### src/rtl/uart_dec_reader.sv
// Decimal keystroke reader: buffers digits, echoes accepted keys, converts on <Enter>.
// Define UART_DEC_READER_BACKSPACE_EN to enable backspace (0x08/0x7F) editing.
module uart_dec_reader #(
    parameter int MAX_DIGITS = 5,
    parameter int WIDTH      = 16
) (
    input  logic             clk,
    input  logic             rst,
    input  logic             start,
    input  logic             rx_valid,
    input  logic [7:0]       rx_byte,
    input  logic             echo_ready,
    output logic             echo_valid,
    output logic [7:0]       echo_byte,
    output logic             busy,
    output logic [2:0]       digit_cnt,
    output logic             num_valid,
    output logic [WIDTH-1:0] num_value,
    output logic             num_ovf
);
    localparam int               ACC_W   = WIDTH + 4;
    localparam logic [ACC_W-1:0] ACC_MAX = {4'b0000, {WIDTH{1'b1}}};
    localparam logic [2:0]       MAX_CNT = 3'(MAX_DIGITS);

    typedef enum logic [2:0] {
        ST_IDLE    = 3'd0,
        ST_COLLECT = 3'd1,
        ST_ECHO    = 3'd2,
        ST_CONVERT = 3'd3,
        ST_DONE    = 3'd4
    } state_e;

    state_e           state_q;
    state_e           ret_q;
    logic [2:0]       cnt_q;
    logic [2:0]       idx_q;
    logic [3:0]       dig_q [MAX_DIGITS];
    logic [ACC_W-1:0] acc_q;
    logic             ovf_q;
    logic             echo_valid_q;
    logic [7:0]       echo_byte_q;
    logic             busy_q;
    logic             num_valid_q;
    logic [WIDTH-1:0] num_value_q;
    logic             num_ovf_q;
`ifdef UART_DEC_READER_BACKSPACE_EN
    logic [1:0]       bs_step_q;
`endif

    logic [2:0]       idx_rd_s;
    logic [ACC_W-1:0] acc_mul_s;
    logic [ACC_W-1:0] acc_next_s;
    logic             ovf_step_s;
    logic             is_digit_s;

    // One conversion step: acc*10 + digit, saturated to the result range.
    always_comb begin
        idx_rd_s   = (idx_q < MAX_CNT) ? idx_q : 3'd0;
        acc_mul_s  = acc_q * ACC_W'(4'd10) + ACC_W'(dig_q[idx_rd_s]);
        is_digit_s = (rx_byte >= 8'h30) && (rx_byte <= 8'h39);
        if (acc_mul_s > ACC_MAX) begin
            acc_next_s = ACC_MAX;
            ovf_step_s = 1'b1;
        end else begin
            acc_next_s = acc_mul_s;
            ovf_step_s = 1'b0;
        end
    end

    // Control FSM with all outputs registered.
    always_ff @(posedge clk or posedge rst) begin
        if (rst) begin
            state_q      <= ST_IDLE;
            ret_q        <= ST_IDLE;
            cnt_q        <= 3'd0;
            idx_q        <= 3'd0;
            acc_q        <= {ACC_W{1'b0}};
            ovf_q        <= 1'b0;
            echo_valid_q <= 1'b0;
            echo_byte_q  <= 8'h00;
            busy_q       <= 1'b0;
            num_valid_q  <= 1'b0;
            num_value_q  <= {WIDTH{1'b0}};
            num_ovf_q    <= 1'b0;
            for (int i = 0; i < MAX_DIGITS; i++) dig_q[i] <= 4'd0;
`ifdef UART_DEC_READER_BACKSPACE_EN
            bs_step_q    <= 2'd0;
`endif
        end else begin
            num_valid_q <= 1'b0;
            case (state_q)
                ST_IDLE: begin
                    if (start) begin
                        state_q     <= ST_COLLECT;
                        busy_q      <= 1'b1;
                        cnt_q       <= 3'd0;
                        num_value_q <= {WIDTH{1'b0}};
                        num_ovf_q   <= 1'b0;
                    end
                end
                ST_COLLECT: begin
                    if (rx_valid) begin
                        if (is_digit_s) begin
                            if (cnt_q < MAX_CNT) begin
                                dig_q[cnt_q] <= rx_byte[3:0];
                                cnt_q        <= cnt_q + 3'd1;
                                echo_byte_q  <= rx_byte;
                                echo_valid_q <= 1'b1;
                                ret_q        <= ST_COLLECT;
                                state_q      <= ST_ECHO;
                            end
                        end else if (rx_byte == 8'h0D) begin
                            echo_byte_q  <= 8'h0D;
                            echo_valid_q <= 1'b1;
                            ret_q        <= ST_CONVERT;
                            state_q      <= ST_ECHO;
                        end
`ifdef UART_DEC_READER_BACKSPACE_EN
                        else if (((rx_byte == 8'h08) || (rx_byte == 8'h7F)) && (cnt_q != 3'd0)) begin
                            cnt_q        <= cnt_q - 3'd1;
                            echo_byte_q  <= 8'h08;
                            echo_valid_q <= 1'b1;
                            bs_step_q    <= 2'd1;
                            ret_q        <= ST_COLLECT;
                            state_q      <= ST_ECHO;
                        end
`endif
                    end
                end
                ST_ECHO: begin
                    if (echo_ready) begin
`ifdef UART_DEC_READER_BACKSPACE_EN
                        // Erase sequence: backspace, space, backspace.
                        if (bs_step_q == 2'd1) begin
                            echo_byte_q <= 8'h20;
                            bs_step_q   <= 2'd2;
                        end else if (bs_step_q == 2'd2) begin
                            echo_byte_q <= 8'h08;
                            bs_step_q   <= 2'd0;
                        end else
`endif
                        begin
                            echo_valid_q <= 1'b0;
                            state_q      <= ret_q;
                            acc_q        <= {ACC_W{1'b0}};
                            idx_q        <= 3'd0;
                            ovf_q        <= 1'b0;
                        end
                    end
                end
                ST_CONVERT: begin
                    if (idx_q == cnt_q) begin
                        state_q     <= ST_DONE;
                        num_valid_q <= 1'b1;
                        num_value_q <= acc_q[WIDTH-1:0];
                        num_ovf_q   <= ovf_q;
                    end else begin
                        acc_q <= acc_next_s;
                        ovf_q <= ovf_q | ovf_step_s;
                        idx_q <= idx_q + 3'd1;
                    end
                end
                ST_DONE: begin
                    state_q <= ST_IDLE;
                    busy_q  <= 1'b0;
                end
                default: begin
                    state_q      <= ST_IDLE;
                    busy_q       <= 1'b0;
                    echo_valid_q <= 1'b0;
                end
            endcase
        end
    end

    assign echo_valid = echo_valid_q;
    assign echo_byte  = echo_byte_q;
    assign busy       = busy_q;
    assign digit_cnt  = cnt_q;
    assign num_valid  = num_valid_q;
    assign num_value  = num_value_q;
    assign num_ovf    = num_ovf_q;

endmodule

### config.mk
export PLATFORM = ihp-sg13g2
export DESIGN_NAME = uart_dec_reader
export DESIGN_NICKNAME = d
export VERILOG_FILES = /design/src/rtl/uart_dec_reader.sv
export SDC_FILE = /design/constraint.sdc
export NUM_CORES = 1
export LEC_CHECK = 0
export BUFFER_PORTS_ARGS = -buffer_cell sg13g2_buf_2
export CAP_MARGIN = 30
export CORE_AREA = 18 18 150 153
export DETAILED_ROUTE_END_ITERATION = 8
export DIE_AREA = 0 0 168 171
export HOLD_SLACK_MARGIN = 0.15
export PLACE_DENSITY = 0.84
export SLEW_MARGIN = 5
export SYNTH_ARGS = -nofsm -noshare
export SYNTH_HDL_FRONTEND = slang
export SYNTH_SLANG_ARGS = --single-unit
### constraint.sdc
create_clock -name clk -period 4 [get_ports clk]
set_input_delay 0.8 -clock clk [delete_from_list [all_inputs] [get_ports clk]]
set_output_delay 0.8 -clock clk [all_outputs]
set_load 0.01 [all_outputs]
### ihp-sg13g2_excerpts/config.mk
# Some lines of ihp-sg13g2/config.mk
# The design's config.mk overrides what is set with ?=.
export DONT_USE_CELLS += \
sg13g2_lgcp_1 \
sg13g2_sighold \
sg13g2_slgcp_1 \
sg13g2_dfrbp_2
export IO_PLACER_V ?= Metal2
export IO_PLACER_H ?= Metal3
export CORE_MARGIN ?= 17.5
export PLACE_DENSITY ?= 0.65
export MIN_ROUTING_LAYER    ?= Metal2
export MAX_ROUTING_LAYER    ?= Metal5
### ihp-sg13g2_excerpts/tech.lef
# Some lines of ihp-sg13g2/lef/sg13g2_tech.lef
LAYER Metal2
  TYPE ROUTING ;
  DIRECTION VERTICAL ;
  PITCH 0.48 ;
  WIDTH 0.20 ;
END Metal2
LAYER Metal3
  TYPE ROUTING ;
  DIRECTION HORIZONTAL ;
  PITCH 0.42 ;
  WIDTH 0.20 ;
END Metal3
LAYER Metal4
  TYPE ROUTING ;
  DIRECTION VERTICAL ;
  PITCH 0.48 ;
  WIDTH 0.20 ;
END Metal4
LAYER Metal5
  TYPE ROUTING ;
  DIRECTION HORIZONTAL ;
  PITCH 0.42 ;
  WIDTH 0.20 ;
END Metal5
# Some lines of ihp-sg13g2/lef/sg13g2_stdcell.lef
SITE CoreSite
  CLASS CORE ;
  SIZE 0.48 BY 3.78 ;
END CoreSite
### ihp-sg13g2_excerpts/setRC.tcl
# Some lines of ihp-sg13g2/setRC.tcl
# kohm/um and pF/um, for estimates until the routed wires are extracted.
set_layer_rc -layer Metal2 -resistance 2.53519E-03 -capacitance 1.69121E-04
set_layer_rc -layer Metal3 -resistance 1.54329E-03 -capacitance 1.82832E-04
set_layer_rc -layer Metal4 -resistance 6.31424E-04 -capacitance 1.66454E-04
set_layer_rc -layer Metal5 -resistance 6.84051E-04 -capacitance 8.57431E-05
set_wire_rc -signal -resistance 2.07259E-03 -capacitance 1.73072E-04
set_wire_rc -clock -resistance 2.48603E-03 -capacitance 1.44812E-04
### ihp-sg13g2_excerpts/cells.lib
/* An excerpt, not the whole library; the values are those that the flow read. Cells: for some kinds
   of gate, the type with the most total area after synthesis of the first run. It also covers part
   of the worst setup path after synthesis of the first run. Delay tables are given for some arcs of
   that path, cut to the rows and columns near its slews and loads. Where several tables fit an
   arc's edges, the slowest sets its delay; tables that set no delay on this path are left out.
   Further tables are examples, with their first few index points only. Everything else is left out.
   */
/* ihp-sg13g2/lib/sg13g2_stdcell_typ_1p20V_25C.lib */
library (sg13g2_stdcell_typ_1p20V_25C) {
  delay_model : table_lookup;
  capacitive_load_unit (1,pf);
  leakage_power_unit : "1pW";
  time_unit : "1ns";
  voltage_unit : "1V";
  nom_temperature : 25;
  nom_voltage : 1.2;
  operating_conditions (sg13g2_stdcell_typ_1p20V_25C) {
    process : 1;
    temperature : 25;
    voltage : 1.2;
  }
  power_lut_template (POWER_7x7ds1) {
    variable_1 : input_transition_time;
    variable_2 : total_output_net_capacitance;
  }
  lu_table_template (TIMING_DELAY_7x7ds1) {
    variable_1 : input_net_transition;
    variable_2 : total_output_net_capacitance;
  }
  power_lut_template (passive_POWER_7x1ds1) {
    variable_1 : input_transition_time;
  }
  cell (sg13g2_buf_1) {
    area : 7.2576;
    pin (X) {
      direction : "output";
      function : "A";
      timing () {
        related_pin : "A";
        timing_sense : positive_unate;
        timing_type : combinational;
        cell_fall (TIMING_DELAY_7x7ds1) {
          index_1 ("0.0186, 0.0966");
          index_2 ("0.001, 0.0234");
          values ( \
            "0.0526983, 0.107891", \
            "0.0854813, 0.142136" \
          );
        }
      }
    }
    pin (A) {
      direction : "input";
      capacitance : 0.00226339;
    }
  }
  cell (sg13g2_dfrbpq_1) {
    area : 48.9888;
    cell_leakage_power : 510.516;
    pin (Q) {
      direction : "output";
      function : "IQ";
    }
    pin (CLK) {
      direction : "input";
      capacitance : 0.00276968;
      internal_power () {
        rise_power (passive_POWER_7x1ds1) {
          index_1 ("0.0186, 0.0966");
          values ( \
            "0.0110468, 0.0106605" \
          );
        }
      }
    }
    pin (D) {
      direction : "input";
      capacitance : 0.00141962;
    }
    pin (RESET_B) {
      direction : "input";
      capacitance : 0.00508666;
    }
    ff (IQ,IQN) {
      clear : "RESET_B'";
      clocked_on : "CLK";
      next_state : "D";
    }
  }
  cell (sg13g2_mux2_1) {
    area : 18.144;
    cell_leakage_power : 246.339;
    pin (X) {
      direction : "output";
      function : "(!S*A0)+(S*A1)";
      timing () {
        related_pin : "S";
        timing_sense : negative_unate;
        timing_type : combinational;
        when : "(A0 * !A1)";
        cell_fall (TIMING_DELAY_7x7ds1) {
          index_1 ("0.174, 0.3294, 0.6408");
          index_2 ("0.001, 0.0234, 0.039");
          values ( \
            "0.193266, 0.259153, 0.295551", \
            "0.223782, 0.289763, 0.326061", \
            "0.268417, 0.334422, 0.370815" \
          );
        }
      }
    }
    pin (A0) {
      direction : "input";
      capacitance : 0.00278055;
    }
    pin (A1) {
      direction : "input";
      capacitance : 0.00288461;
    }
    pin (S) {
      direction : "input";
      capacitance : 0.00505031;
    }
  }
  cell (sg13g2_nand2_1) {
    area : 7.2576;
    cell_leakage_power : 81.2456;
    pin (Y) {
      direction : "output";
      function : "!(A*B)";
      internal_power () {
        related_pin : "B";
        rise_power (POWER_7x7ds1) {
          index_1 ("0.0186, 0.0966, 0.174");
          index_2 ("0.001, 0.0234");
          values ( \
            "0.00191815, 0.00206323", \
            "0.00176814, 0.00192937", \
            "0.00188254, 0.00186873" \
          );
        }
      }
    }
    pin (A) {
      direction : "input";
      capacitance : 0.00288593;
    }
    pin (B) {
      direction : "input";
      capacitance : 0.00297812;
    }
  }
  cell (sg13g2_nand4_1) {
    area : 10.8864;
    pin (Y) {
      direction : "output";
      function : "!(A*B*C*D)";
      timing () {
        related_pin : "D";
        timing_sense : negative_unate;
        timing_type : combinational;
        cell_fall (TIMING_DELAY_7x7ds1) {
          index_1 ("0.0186, 0.0966");
          index_2 ("0.001, 0.0234");
          values ( \
            "0.0829563, 0.26089", \
            "0.108794, 0.289985" \
          );
        }
      }
    }
    pin (A) {
      direction : "input";
      capacitance : 0.00287103;
    }
    pin (B) {
      direction : "input";
      capacitance : 0.00301034;
    }
    pin (C) {
      direction : "input";
      capacitance : 0.00302907;
    }
    pin (D) {
      direction : "input";
      capacitance : 0.00299934;
    }
  }
  cell (sg13g2_nor4_1) {
    area : 10.8864;
    pin (Y) {
      direction : "output";
      function : "!(A+B+C+D)";
      timing () {
        related_pin : "C";
        timing_sense : negative_unate;
        timing_type : combinational;
        cell_rise (TIMING_DELAY_7x7ds1) {
          index_1 ("0.0186, 0.0966");
          index_2 ("0.001, 0.0234");
          values ( \
            "0.0976314, 0.364548", \
            "0.121566, 0.390387" \
          );
        }
      }
    }
    pin (A) {
      direction : "input";
      capacitance : 0.00298675;
    }
    pin (B) {
      direction : "input";
      capacitance : 0.003003;
    }
    pin (C) {
      direction : "input";
      capacitance : 0.00297233;
    }
    pin (D) {
      direction : "input";
      capacitance : 0.00283259;
    }
  }
  cell (sg13g2_o21ai_1) {
    area : 9.072;
    cell_leakage_power : 126.64;
    pin (Y) {
      direction : "output";
      function : "!((A1+A2)*B1)";
      timing () {
        related_pin : "A1";
        timing_sense : negative_unate;
        timing_type : combinational;
        cell_rise (TIMING_DELAY_7x7ds1) {
          index_1 ("0.0186, 0.0966");
          index_2 ("0.001, 0.0234, 0.039");
          values ( \
            "0.0668415, 0.223627, 0.330984", \
            "0.0953483, 0.256032, 0.363672" \
          );
        }
      }
    }
    pin (A1) {
      direction : "input";
      capacitance : 0.00337155;
    }
    pin (A2) {
      direction : "input";
      capacitance : 0.0033406;
    }
    pin (B1) {
      direction : "input";
      capacitance : 0.00320963;
    }
  }
  cell (sg13g2_xnor2_1) {
    area : 14.5152;
    cell_leakage_power : 194.767;
    pin (Y) {
      direction : "output";
      function : "!(A^B)";
    }
    pin (A) {
      direction : "input";
      capacitance : 0.00562179;
    }
    pin (B) {
      direction : "input";
      capacitance : 0.00508831;
    }
  }
}
# Word-level counts from Yosys, hierarchy flattened
# Cells that the tools add are included.
# op_classes
addsub,3
multipliers,1
order_cmp,8
eq_ne,16
muxes,52
bitwise,5
reduce_logical,17
# op_table
cell,n
20-bit 2-to-1 mux,3
3-bit 2-to-1 mux,17
20-bit case mux with 2 select lines,1
16-bit 2-to-1 mux,2
16-bit case mux with 2 select lines,1
8-bit 2-to-1 mux,3
20-bit by 4-bit adder with 20-bit output,1
20-bit bitwise mux,1
20-bit by 16-bit greater-than comparator with 1-bit output (second input constant),1
20-bit by 3-bit multiplier with 19-bit output (second input constant),1
2-bit inequality test (second input constant),7
4-bit binary-select mux with 3-bit select,1
4-bit demux with 3-bit select,1
1-bit 2-to-1 mux,12
4-bit 2-to-1 mux,3
3-bit case mux with 2 select lines,2
3-bit case mux with 4 select lines,1
5-bit AND reduction,2
8-bit by 4-bit == test with 1-bit output (second input constant),1
4-bit greater-or-equal comparator (second input constant),2
8-bit by 6-bit greater-or-equal comparator with 1-bit output (second input constant),1
8-bit by 6-bit <= comparator with 1-bit output (second input constant),1
3-bit inverter with 4-bit output,2
4-bit AND reduction,2
20 further kinds,33
# word_totals
ff_bits,81
input_bits,13
out_inout_bits,31
elab_cells,119

# Depth between registers and ports, before layout
# Gate-level depths: netlist of the first run.
# logic_depth
word_depth,12
mapped_depth,16
mapped_depth_nobuf,11

# Worst setup path before layout of the first run
# No wires, ideal clock.
# synth_path
kind,input to register
startpoint,in rx_byte[1]
endpoint,reg dig_q[13] (netlist bit)
setup_time_ns,0.122
arrival_time_ns,2.139
required_ns,3.878
setup_slack_ns,1.739
cell_stages,8
path_buffers,1
path_cell_list,buf_1 o21ai_1 nand4_1 nand2b_1 nor4_1 nand2b_1 nor3_2 mux2_1
# synth_via
elab_chain_len,3
elab_cells_between_ends,5
cone_classes,2 x order compare; 1 x mux; 2 x reduce/logical
# synth_lines
item,line,rtl
"start, declared",11,"input logic [7:0] rx_byte,"
8-bit by 6-bit greater-or-equal comparator with 1-bit output or 8-bit by 6-bit <= comparator with 1-bit output (tied branches),60,is_digit_s = (rx_byte >= 8'h30) && (rx_byte <= 8'h39);
1-bit logical AND,60,
4-bit AND reduction (no source line),n/a,
"end signal, assigned by index",105,dig_q[cnt_q] <= rx_byte[3:0];
"end, declared",37,logic [3:0] dig_q [MAX_DIGITS];
# Several ways; a longest one is shown, not always the timed one.
# A chain may end at the register's enable or synchronous reset.

# Worst setup path in the final report of the first run
# layout_path
startpoint,reg acc_q[4]
endpoint,reg acc_q[6]
# layout_via
elab_chain_len,6
# layout_lines
item,line,rtl
"start, declared",38,logic [ACC_W-1:0] acc_q;
"start signal, assigned",77,acc_q <= {ACC_W{1'b0}};
"start signal, assigned",145,acc_q <= {ACC_W{1'b0}};
"start signal, assigned",158,acc_q <= acc_next_s;
20-bit by 3-bit multiplier with 19-bit output (*),59,acc_mul_s = acc_q * ACC_W'(4'd10) + ACC_W'(dig_q[idx_rd_s]);
20-bit by 4-bit adder with 20-bit output (*),59,
20-bit by 16-bit greater-than comparator with 1-bit output,61,if (acc_mul_s > ACC_MAX) begin
20-bit 2-to-1 mux (*),61,
20-bit 2-to-1 mux (*),152,if (idx_q == cnt_q) begin
20-bit case mux with 2 select lines (*),91,case (state_q)
# Every way passes the cells marked *; elsewhere a longest branch is shown, timed or not. The select of a mux whose other input is x is not followed.

# Use of the excerpt's cells after synthesis of the first run
# synth_cell_usage
cell_type,n,area_um2
dfrbpq_1,73,3576.2
nand2_1,92,667.7
o21ai_1,72,653.2
mux2_1,28,508.0
xnor2_1,31,450.0
buf_1,35,254.0
nand4_1,12,130.6
nor4_1,6,65.3
types not in the excerpt (31),286,2994.7
all cells,635,9299.7

# Cell delays on the worst setup path before layout of the first run
# No wires, ideal clock.
# synth_launch
kind,input to register
port_arrival_ns,0.8000
# synth_path_arcs
cell_type,pins,edge_in_out,input_transition_ns,fanout,output_load_pF,cell_delay_ns,out_arrival_ns
buf_1,A to X,fall to fall,0.0000,8,0.0233,0.0996,0.8996
o21ai_1,A1 to Y,fall to rise,0.0795,1,0.0031,0.1042,1.0038
nand4_1,D to Y,rise to fall,0.0748,2,0.0050,0.1342,1.1380
nand2b_1,A_N to Y,fall to fall,0.0974,3,0.0088,0.1286,1.2666
nor4_1,C to Y,fall to rise,0.0693,5,0.0142,0.2707,1.5373
nand2b_1,B to Y,rise to fall,0.2956,4,0.0216,0.2268,1.7641
nor3_2,C to Y,fall to rise,0.1674,4,0.0204,0.1792,1.9433
mux2_1,S to X,rise to fall,0.1775,1,0.0014,0.1952,2.1385
# synth_capture
arrival_time_ns,2.1385
required_ns,3.8779
setup_slack_ns,1.7394

==> metrics.md, run 1 <==
| Metric | Value |
|---|---|
| Pins over their fanout limit | `1` |
| Total setup buffers inserted after CTS | `0` |
| Power, Total | `between 3 and 4 mW` |
| Hold-fix buffers, CTS | `0` |
| Total number of vias | `~4.7k` |
| Most frequent CP cell | `buf_1` |
| Setup TNS | `0 ns` |
| LEAKAGE | `529 nW` |
| Detail Route Antenna Nets | `0` |
| Crit start category | `flip-flop` |
| GPL Wtd Cong | `0.535` |
| Sequential Power Share | `about two fifths` |
| Largest cells by area after synthesis | `dfrbpq_1, nand2_1, o21ai_1, mux2_1, xnor2_1` |
| Drt drc | `0` |
| Clock Latency Late Sink | `0.33 ns` |
| Slew Limit Fails | `0` |
| Layout Cells excl Fill | `between 600 and 700` |
| Yosys cell types | `39` |
| Clock tree buffer depth | `2` |
| Drt wl/cell | `24.8 um` |
| Die width | `between 150 and 200 um` |
| Final period utilization | `~65%` |
| Area grow syn2layout | `4.92%` |
| FP Rows | `35` |
| Ports | `44` |
| Post-CTS Resized | `0` |
| Worst slew pin tran | `between 0.6 and 0.7 ns` |
| Hold Crit Start | `num_value[6]` |
| Drt via density | `~6.8` |
| Seq/Total Area, Yosys | `between 30% and 40%` |
| P per Cell Area | `around 380 mW/mm2` |
| Synthesized flop and latch total | `73` |
| CTS H-Tree Depth | `4` |
| Final hold violation count | `0` |
| Final nets | `roughly 700` |
| Compound-Gate Fraction of Synth Area | `between 10 and 15%` |
| Failing checks | `fanout limit` |
| Dpl cells | `669` |
| Largest family of logic cells by synthesized area | `simple AND/OR/NAND/NOR gates` |
| Drt first-iter violations | `between 300 and 400` |
| WP data arrival | `~2.8 ns` |
| Max-Cap Viols | `0` |
| Sw frac | `between 30% and 40%` |
| Tmin final | `approximately 2.6 ns` |
| Min-Delay Path Class | `reg2reg` |
| Pint | `2.31 mW` |
| Antenna cells | `0` |
| Layout Skew | `0.0125 ns` |
| Drt first pass iters | `5` |
| Peak supply drop | `just over 7 mV` |
| Crit end category | `flip-flop` |
| Critical path type | `reg2reg` |
| CP cell instances | `buf_1 -> buf_1 -> nand2_1 -> or4_1 -> and4_1 -> a21o_1 -> a21oi_1 -> a221oi_1 -> a221oi_1 -> nand2_2 -> nor4_2 -> nor3_2 -> buf_1 -> a22oi_1` |
| XOR/XNOR share of the synthesized area | `between 6 and 7%` |
| Die ar. | `between 0.02 and 0.03 mm2` |
| Largest net degree at the start of global routing | `17` |
| Worst rel slew slack | `about 75%` |
| Maximum clock frequency | `between 300 and 400 MHz` |
| Initial antenna violation count | `0` |
| CTS Sinks | `73` |
| Cell Area, Synth | `0.00930 mm2` |
| CTS tree | `built` |
| Mux contribution to synthesized area | `roughly 5.5%` |
| Grt total ovfl | `0` |
| Logic pwr share | `45.5%` |
| Slowest-stage cell, CP | `a221oi_1` |
| Final setup fails | `0` |
| Post-synth top cells | `nand2_1, dfrbpq_1, o21ai_1` |
| Share of cells above drive strength 1 | `a little over a tenth` |
| Critical R2R Capture | `acc_q[6]` |
| Slack of the worst reg-to-reg path | `roughly 1.4 ns` |
| Final wirelength | `about 17 mm` |
| Critical path peak fanout | `8` |
| Worst R2R Path Depth | `14` |
| Worst hold path endpoint | `num_value[6]` |
| Final core occ | `a little under three fifths` |
| Status | `finished, violations left` |
| Ys flop type | `dfrbpq_1` |
| Tapcells | `0` |
| Most common cell in the netlist | `nand2_1` |
| First-pass GRT wire length | `between 20 and 30 mm` |
| TritonCTS Buffers | `17` |
| Fin area | `between 0.009 and 0.01 mm2` |
| Die Height | `171 um` |
| Hpwl dp | `approximately 13 mm` |
| Post-synthesis simple-gate area fraction | `25.5%` |
| Clock network power share | `between 10% and 20%` |
| Placed Area | `approximately 0.0093 mm2` |
| Clk slew on worst S/H paths | `0.03 ns` |
| PortBufs | `41` |
| Net Switching | `about 1.4 mW` |
| Number of global-route vias before repair | `roughly 4.4k` |
| Hold path cells | `2` |
| Avg Cell Area, Syn | `14.6 um2` |
| Ys Warns | `1` |
| Core area | `0.0174 mm2` |
| Reg-to-reg startpoint | `acc_q[4]` |
| Initial Utilization | `53.5%` |
| Clock root buffer master | `buf_4` |
| Max incr delay on CP | `between 0.4 and 0.5 ns` |
| Critical Path RT | `around 4.2 ns` |
| All-Layer GR Usage | `8.17%` |
| Unrepaired setup endpoints after global routing | `no` |
| Synth top area share | `a little under 40%` |
| Cell taking the most area after synthesis | `dfrbpq_1` |
| Fillers | `between 900 and 1k` |
| Post-Syn Instances | `between 600 and 700` |
==> area by class of cell <==
cell class	count	area, um2	share of cell area (%)
clock buffer	17	392	4.02
clock inverter	7	38.1	0.390
inverter	24	138	1.41
multi-input combinational	478	4860	49.8
sequential	73	3580	36.6
tie	2	14.5	0.149
timing repair buffer	92	742	7.61
==> cell usage in the layout (no fill, tap or decap), types with 21 or more instances in the layout <==
master,n
a21oi_1,29
a22oi_1,24
buf_1,51
buf_2,41
dfrbpq_1,73
inv_1,29
mux2_1,28
nand2_1,92
nand2b_1,22
nand3_1,21
nor2_1,40
o21ai_1,72
xnor2_1,31
==> power by group through the flow <==
stage	clock network, mW	logic (mW)	registers, mW
floorplan	0	1.42	1.44
global placement	0	1.58	1.49
detailed placement	0	1.63	1.50
CTS	0.514	1.65	1.49
global route	0.542	1.84	1.51
finish	0.506	1.67	1.49
==> worst max-delay path, delay by kind of cell (launching register included) <==
| family | cells | cell delay (ns) |
|---|---|---|
| flops | 1 | 0.24 |
| compound gates | 5 | 0.87 |
| buf+inv | 3 | 0.51 |
| simple gates | 6 | 0.88 |
==> metal layers <==
metal   vias up  routed length, um  GRT usage (%)
Metal1     2319                  -              -
Metal2     2132               8750           22.2
Metal3      236               7130           11.7
Metal4        2               1270          0.179
Metal5        -                  9              0
==> registers in the layout (all words and copies together), names as in the netlist <==
register	flops
acc_q	16
busy	1
dig_q	20
digit_cnt	3
echo_byte	5
echo_valid	1
idx_q	3
num_ovf	1
num_valid	1
num_value	16
ovf_q	1
ret_q	2
state_q	3
==> through the flow <==
step / worst slack [ns] / hold slack (ns)
6_report: 1.39 / 0.293
5_1_grt: 1.18 / 0.306
4_1_cts: 1.45 / 0.296
3_5_place_dp: 1.46 / 0.285
3_3_place_gp: 1.57 / 0.282
2_1_floorplan: 1.72 / 0.262
==> worst max path at each step <==
stage | startpoint | endpoint | slack, ns | cells past startpoint
final | acc_q[4] | acc_q[6] | 1.39 | 14
after global routing | acc_q[4] | acc_q[3] | 1.18 | 14
after CTS | acc_q[4] | acc_q[6] | 1.45 | 14
after detailed placement | rx_byte[1] | dig_q[11] | 1.46 | 8
after global placement | rx_byte[1] | dig_q[5] | 1.57 | 8
after floorplan | rst | acc_q[0] | 1.72 | 1
==> cells by family after synthesis <==
group           after synthesis
simple gates                269
mux                          28
xor+xnor                     41
other cells                   1
compound gates              140
flops                        73
buf+inv                      83
Power figures use the tool's default switching activity.
==> run 2: changes to the inputs <==
--- a/config.mk
+++ b/config.mk
@@ -5,13 +5,14 @@
 export SDC_FILE = /design/constraint.sdc
 export NUM_CORES = 1
 export LEC_CHECK = 0
+export ABC_AREA = 1
 export BUFFER_PORTS_ARGS = -buffer_cell sg13g2_buf_2
 export CAP_MARGIN = 30
-export CORE_AREA = 18 18 150 153
+export CORE_AREA = 18 18 141 144
 export DETAILED_ROUTE_END_ITERATION = 8
-export DIE_AREA = 0 0 168 171
+export DIE_AREA = 0 0 159 162
 export HOLD_SLACK_MARGIN = 0.15
-export PLACE_DENSITY = 0.84
+export PLACE_DENSITY = 0.88
 export SLEW_MARGIN = 5
 export SYNTH_ARGS = -nofsm -noshare
 export SYNTH_HDL_FRONTEND = slang
==> constraint.sdc (replaced) <==
create_clock -name clk -period 2.1 [get_ports clk]
set_input_delay 0.42 -clock clk [delete_from_list [all_inputs] [get_ports clk]]
set_output_delay 0.42 -clock clk [all_outputs]
set_load 0.01 [all_outputs]
==> metrics.md, run 2 <==
| Metric | Value |
|---|---|
| Hold path cells | `2` |
| PortBufs | `41` |
| Worst hold path endpoint | `digit_cnt[1]` |
| Cell Area, Synth | `roughly 0.008 mm2` |
| Setup TNS | `-2.45 ns` |
| Slack of the worst reg-to-reg path | `-0.16 ns` |
| Hold-fix buffers, CTS | `0` |
| Drt first pass iters | `5` |
| Detail Route Antenna Nets | `0` |
| Worst slew pin tran | `0.385 ns` |
| Critical path type | `reg2reg` |
| Largest net degree at the start of global routing | `17` |
| Final setup fails | `17` |
| Final hold violation count | `0` |
| Worst rel slew slack | `84.7%` |
| WP data arrival | `~2.5 ns` |
| Antenna cells | `0` |
| Highest-count cells in the layout ignoring fill and taps | `nand2_1, buf_1, nor2_1` |
| WHS | `~0.25 ns` |
| Worst R2R Path Depth | `19` |
| Tapcells | `0` |
| Drt wl/cell | `approximately 21 um` |
| Die Height | `between 150 and 200 um` |
| Slew Limit Fails | `0` |
| Hold Crit Start | `start` |
| Status | `finished, violations left` |
| Post-synth top cells | `nand2_1, dfrbpq_1, nor2_1` |
| Most common cell in the netlist | `nand2_1` |
| Grt total ovfl | `0` |
| Total number of vias | `~4.2k` |
| Cell taking the most area after synthesis | `dfrbpq_1` |
| CTS Sinks | `73` |
| Crit end category | `flip-flop` |
| Drt via density | `between 5 and 6` |
| Final nets | `~710` |
| Setup WS post-layout | `-0.160 ns` |
| Most common cell after layout, fill and taps aside | `nand2_1` |
| Critical path peak fanout | `8` |
| GPL Wtd Cong | `between 0.5 and 0.6` |
| Number of global-route vias before repair | `roughly 4k` |
| Failing checks | `fanout limit, setup timing` |
| Hpwl dp | `between 10 and 15 mm` |
| Max FFs per register | `20` |
| Drt first-iter violations | `237` |
| Critical R2R Capture | `acc_q[7]` |
| Pins over their fanout limit | `1` |
| Ys flop type | `dfrbpq_1` |
| Crit start category | `flip-flop` |
| Max-Cap Viols | `0` |
| Synth top area share | `44.6%` |
| First-pass GRT wire length | `about 24 mm` |
| Post-Syn Instances | `approximately 580` |
| Seq/Total Area, Yosys | `44.6%` |
| Largest register by flop count | `dig_q` |
| Initial Utilization | `a little over half` |
| CTS tree | `built` |
| Clock root buffer master | `buf_4` |
| Maximum clock frequency | `approximately 440 MHz` |
| Share of cells above drive strength 1 | `about 15%` |
| Reg-to-reg startpoint | `idx_q[2]` |
| Tmin final | `2.26 ns` |
| Fillers | `slightly below 800` |
| Unrepaired setup endpoints after global routing | `yes` |
| Layout Skew | `about 0.0078 ns` |
| Core area | `0.0153 mm2` |
| Largest cells by area after synthesis | `dfrbpq_1, nand2_1, nor2_1, xor2_1, o21ai_1` |
| Final wirelength | `approximately 15 mm` |
| Area grow syn2layout | `16.4%` |
| Crit path from | `idx_q[2]` |
| Yosys cell types | `29` |
| TritonCTS Buffers | `17` |
| Final period utilization | `108%` |
| Initial antenna violation count | `0` |
| Synthesized flop and latch total | `73` |
| Placement-stage worst setup slack | `-0.117 ns` |
| Clock Latency Late Sink | `about 0.34 ns` |
| Final core occ | `61.2%` |
| FP Rows | `33` |
| Die ar. | `roughly 0.026 mm2` |
| Die width | `around 160 um` |
| CTS H-Tree Depth | `4` |
| Min-Delay Path Class | `in2reg` |
| Ports | `44` |
| Clock tree buffer depth | `2` |
| All-Layer GR Usage | `roughly 8.0%` |
| Clk slew on worst S/H paths | `about 0.040 ns` |
| Avg Cell Area, Syn | `approximately 14 um2` |
| Critical Path RT | `2.32 ns` |
| Ys Warns | `1` |
| Drt drc | `0` |
run 2: cell count changes after synthesis, sizes merged, moves of 13 or more:
cell / before / now
mux2: 28 / 0
and2: 18 / 2
buf: 59 / 35
a21oi: 29 / 55
inv: 24 / 58
xnor2: 31 / 18
nand2: 95 / 108
o21ai: 72 / 48
nor2: 43 / 73
a22oi: 24 / 4
xor2: 10 / 30
run 2: how the worst max path moves through the flow:
stage,slack (ns),cells past startpoint,end
2_1_floorplan,-0.05,17,acc_q[3]
3_3_place_gp,0.03,19,acc_q[7]
3_5_place_dp,-0.12,19,acc_q[7]
4_1_cts,0.006,18,acc_q[7]
5_1_grt,-0.31,19,acc_q[7]
6_report,-0.16,19,acc_q[7]
run 2: cell families (layout without fill, tap and decap cells):
group	Yosys count	count (layout)	share of synthesized area, %
and+or+nand+nor	250	250	25.2
AOI/OAI and AO/OA	111	111	13.6
buffers and inverters	93	217	7.87
DFF	73	73	44.6
xor gates and xnor gates	48	48	8.68
other	1	2	0.0904
run 2: area by class of cell:
class / count / area, um2 / share of cell area (%)
multi-input combinational: 409 / 3870 / 41.4
sequential: 73 / 3590 / 38.4
timing repair buffer: 135 / 1120 / 11.9
clock buffer: 17 / 392 / 4.19
inverter: 58 / 327 / 3.49
clock inverter: 7 / 38.1 / 0.408
tie: 2 / 14.5 / 0.155
run 2: critical path: stages (launching register included):
cell and delay, ns:
dfrbpq_2 0.22, inv_4 0.05, nand2_2 0.08, buf_1 0.10
nand3_1 0.10, nand2_1 0.10, a21oi_2 0.08, o21ai_1 0.17
nand2_2 0.09, nand2_2 0.04, nand4_1 0.16, nor3_2 0.12
nand4_1 0.10, buf_2 0.11, nor3_2 0.09, nand3_1 0.14
nand3_1 0.10, nand2_2 0.09, buf_8 0.12, a21oi_2 0.06
run 2: layer usage:
layer | part of all wire, % | track usage [%] | routed length [um] | vias to the layer above
Metal1 | - | - | - | 2148
Metal2 | 53 | 21.3 | 8020 | 1868
Metal3 | 42 | 11.7 | 6260 | 134
Metal4 | 5.0 | 0.197 | 750 | 2
Metal5 | 0.027 | 0 | 4 | -
run 2: repair_timing:
action,4_1_cts,5_1_grt
gates resized for setup,6,12
pin swaps,7,13
setup buffers,38,14
setup endpoints to repair,17,17
run 2: per-stage QoR:
step | std cells | area [um2]
3_3_place_gp | 628 | 8490
5_1_grt | 701 | 9350
3_5_place_dp | 628 | 8490
6_report | 701 | 9350
2_1_floorplan | 577 | 8040
4_1_cts | 690 | 9210
Power of run 2 is left out: the tool's default activity adds up to more than one toggle a clock period on the data nets, which glitch-free logic cannot reach.
==> run 3: changes to the inputs <==
--- a/config.mk
+++ b/config.mk
@@ -8,11 +8,11 @@
 export ABC_AREA = 1
 export BUFFER_PORTS_ARGS = -buffer_cell sg13g2_buf_2
 export CAP_MARGIN = 30
-export CORE_AREA = 18 18 141 144
+export CORE_AREA = 18 18 153 156
 export DETAILED_ROUTE_END_ITERATION = 8
-export DIE_AREA = 0 0 159 162
+export DIE_AREA = 0 0 171 174
 export HOLD_SLACK_MARGIN = 0.15
-export PLACE_DENSITY = 0.88
+export PLACE_DENSITY = 0.76
 export SLEW_MARGIN = 5
 export SYNTH_ARGS = -nofsm -noshare
 export SYNTH_HDL_FRONTEND = slang
==> metrics.md, run 3 (synthesized netlist as in run 2, its figures left out) <==
| Metric | Value |
|---|---|
| Maximum clock frequency | `around 450 MHz` |
| Final wirelength | `about 15 mm` |
| Worst R2R Path Depth | `22` |
| GPL Wtd Cong | `0.555` |
| Largest net degree at the start of global routing | `17` |
| TritonCTS Buffers | `17` |
| Critical path type | `reg2reg` |
| Area grow syn2layout | `17.1%` |
| Antenna cells | `0` |
| Min-Delay Path Class | `in2reg` |
| Hpwl dp | `about 11 mm` |
| Setup WS post-layout | `-0.110 ns` |
| Metal4 WL | `around 700 um` |
| Detail Route Antenna Nets | `0` |
| Ports | `44` |
| Most common cell after layout, fill and taps aside | `nand2_1` |
| Metal3 WL post-DR | `approximately 6.5 mm` |
| Failing checks | `fanout limit, setup timing` |
| CTS H-Tree Depth | `4` |
| Clk slew on worst S/H paths | `~0.030 ns` |
| Clock Latency Late Sink | `approximately 0.34 ns` |
| All-Layer GR Usage | `between 7 and 8%` |
| Final core occ | `roughly half` |
| Crit start category | `flip-flop` |
| Grt total ovfl | `0` |
| Drt first pass iters | `4` |
| Largest register by flop count | `dig_q` |
| Drt drc | `0` |
| CTS Sinks | `between 70 and 80` |
| Max-Cap Viols | `0` |
| Final setup fails | `17` |
| Highest-count cells in the layout ignoring fill and taps | `nand2_1, buf_1, dfrbpq_1` |
| Reg area | `around 0.0036 mm2` |
| Clock tree buffer depth | `2` |
| Max FFs per register | `20` |
| Layout Skew | `about 0.0063 ns` |
| Unrepaired setup endpoints after global routing | `yes` |
| Clock root buffer master | `buf_4` |
| FP Rows | `36` |
| Share of cells above drive strength 1 | `~16%` |
| CTS tree | `built` |
| Drt via density | `between 5 and 6` |
| Die Height | `about 170 um` |
| Final nets | `between 700 and 800` |
| Worst slew pin tran | `~0.34 ns` |
| WP data arrival | `around 2.4 ns` |
| Number of global-route vias before repair | `~4.2k` |
| Wl on Metal2 | `just under 8 mm` |
| Top layer in use | `Metal4` |
| Die width | `171 um` |
| Tapcells | `0` |
| Final period utilization | `105%` |
| Tmin final | `2.21 ns` |
| Slew Limit Fails | `0` |
| Drt first-iter violations | `about 180` |
| Hold path cells | `2` |
| Critical path peak fanout | `5` |
| Status | `finished, violations left` |
| Reg-to-reg startpoint | `acc_q[1]` |
| Total number of vias | `slightly above 4k` |
| Fillers | `~1.1k` |
| Drt wl/cell | `between 20 and 25 um` |
| Final hold violation count | `0` |
| Die ar. | `about 0.030 mm2` |
| Initial Utilization | `between 40% and 50%` |
| Slack of the worst reg-to-reg path | `-0.11 ns` |
| Crit path from | `acc_q[1]` |
| Pins over their fanout limit | `1` |
| Area of the multi-input gates | `roughly 0.0039 mm2` |
| Core area | `~0.018 mm2` |
| Worst rel slew slack | `86.6%` |
| Initial antenna violation count | `0` |
| Crit end category | `flip-flop` |
| First-pass GRT wire length | `between 20 and 30 mm` |
| Hold Crit Start | `start` |
| PortBufs | `41` |
| Critical Path RT | `~2.3 ns` |
==> run 3: metal layers <==
layer | vias to the layer above | track usage (%)
Metal1 | 2157 | -
Metal2 | 1822 | 17.6
Metal3 | 119 | 11.1
Metal4 | 0 | 0.447
Metal5 | - | 0
==> run 3: worst paths after layout <==
kind / to
hold / removal: digit_cnt[1]
hold reg to reg: num_value[8]
setup reg to reg: acc_q[11]
min in group asynchronous: acc_q[0]
setup / recovery: acc_q[11]
max in group asynchronous: dig_q[3]
==> run 3: area by class of cell <==
| cell class | instances | share of cell area (%) |
|---|---|---|
| Timing Repair Buffer | 141 | 12.4 |
| Clock buffer | 17 | 4.17 |
| Sequential cell | 73 | 38.1 |
| Clock inverter | 7 | 0.405 |
| Tie cell | 2 | 0.154 |
| Multi-Input combinational cell | 409 | 41.3 |
| Inverter | 58 | 3.49 |
==> run 3: worst max-delay path, stage by stage (launching register included) <==
cell	delay, ns
dfrbpq_1	0.21
xnor2_1	0.14
nor2_2	0.08
nor2b_1	0.06
nor2_1	0.09
nand2_1	0.08
nand2_1	0.06
nand4_1	0.09
nand2_1	0.07
buf_1	0.08
xor2_1	0.16
buf_1	0.11
buf_1	0.07
buf_1	0.06
buf_1	0.07
buf_1	0.07
buf_1	0.07
buf_1	0.07
inv_1	0.04
nor2_1	0.11
xor2_1	0.13
a21oi_1	0.08
a21oi_1	0.09
==> run 3: metrics by stage <==
stage	setup WS [ns]	TNS (ns)	cell area, um2	instances	hold slack (ns)
after global routing	-0.334	-5.03	9400	707	0.246
after CTS	-0.0364	-0.379	9330	700	0.247
after global placement	0.0544	0	8590	642	0.276
after detailed placement	-0.143	-2.08	8590	642	0.279
after floorplan	-0.0533	-0.532	8040	577	0.264
final	-0.110	-1.38	9400	707	0.255
==> run 3: timing repair <==
action / in CTS / in global routing
gates resized for setup: 16 / 5
setup buffers: 35 / 7
hold buffers: 0 / 0
endpoints found under the setup margin: 17 / 17
pin swaps: 6 / 1
Power of run 3 is left out for the same reason.
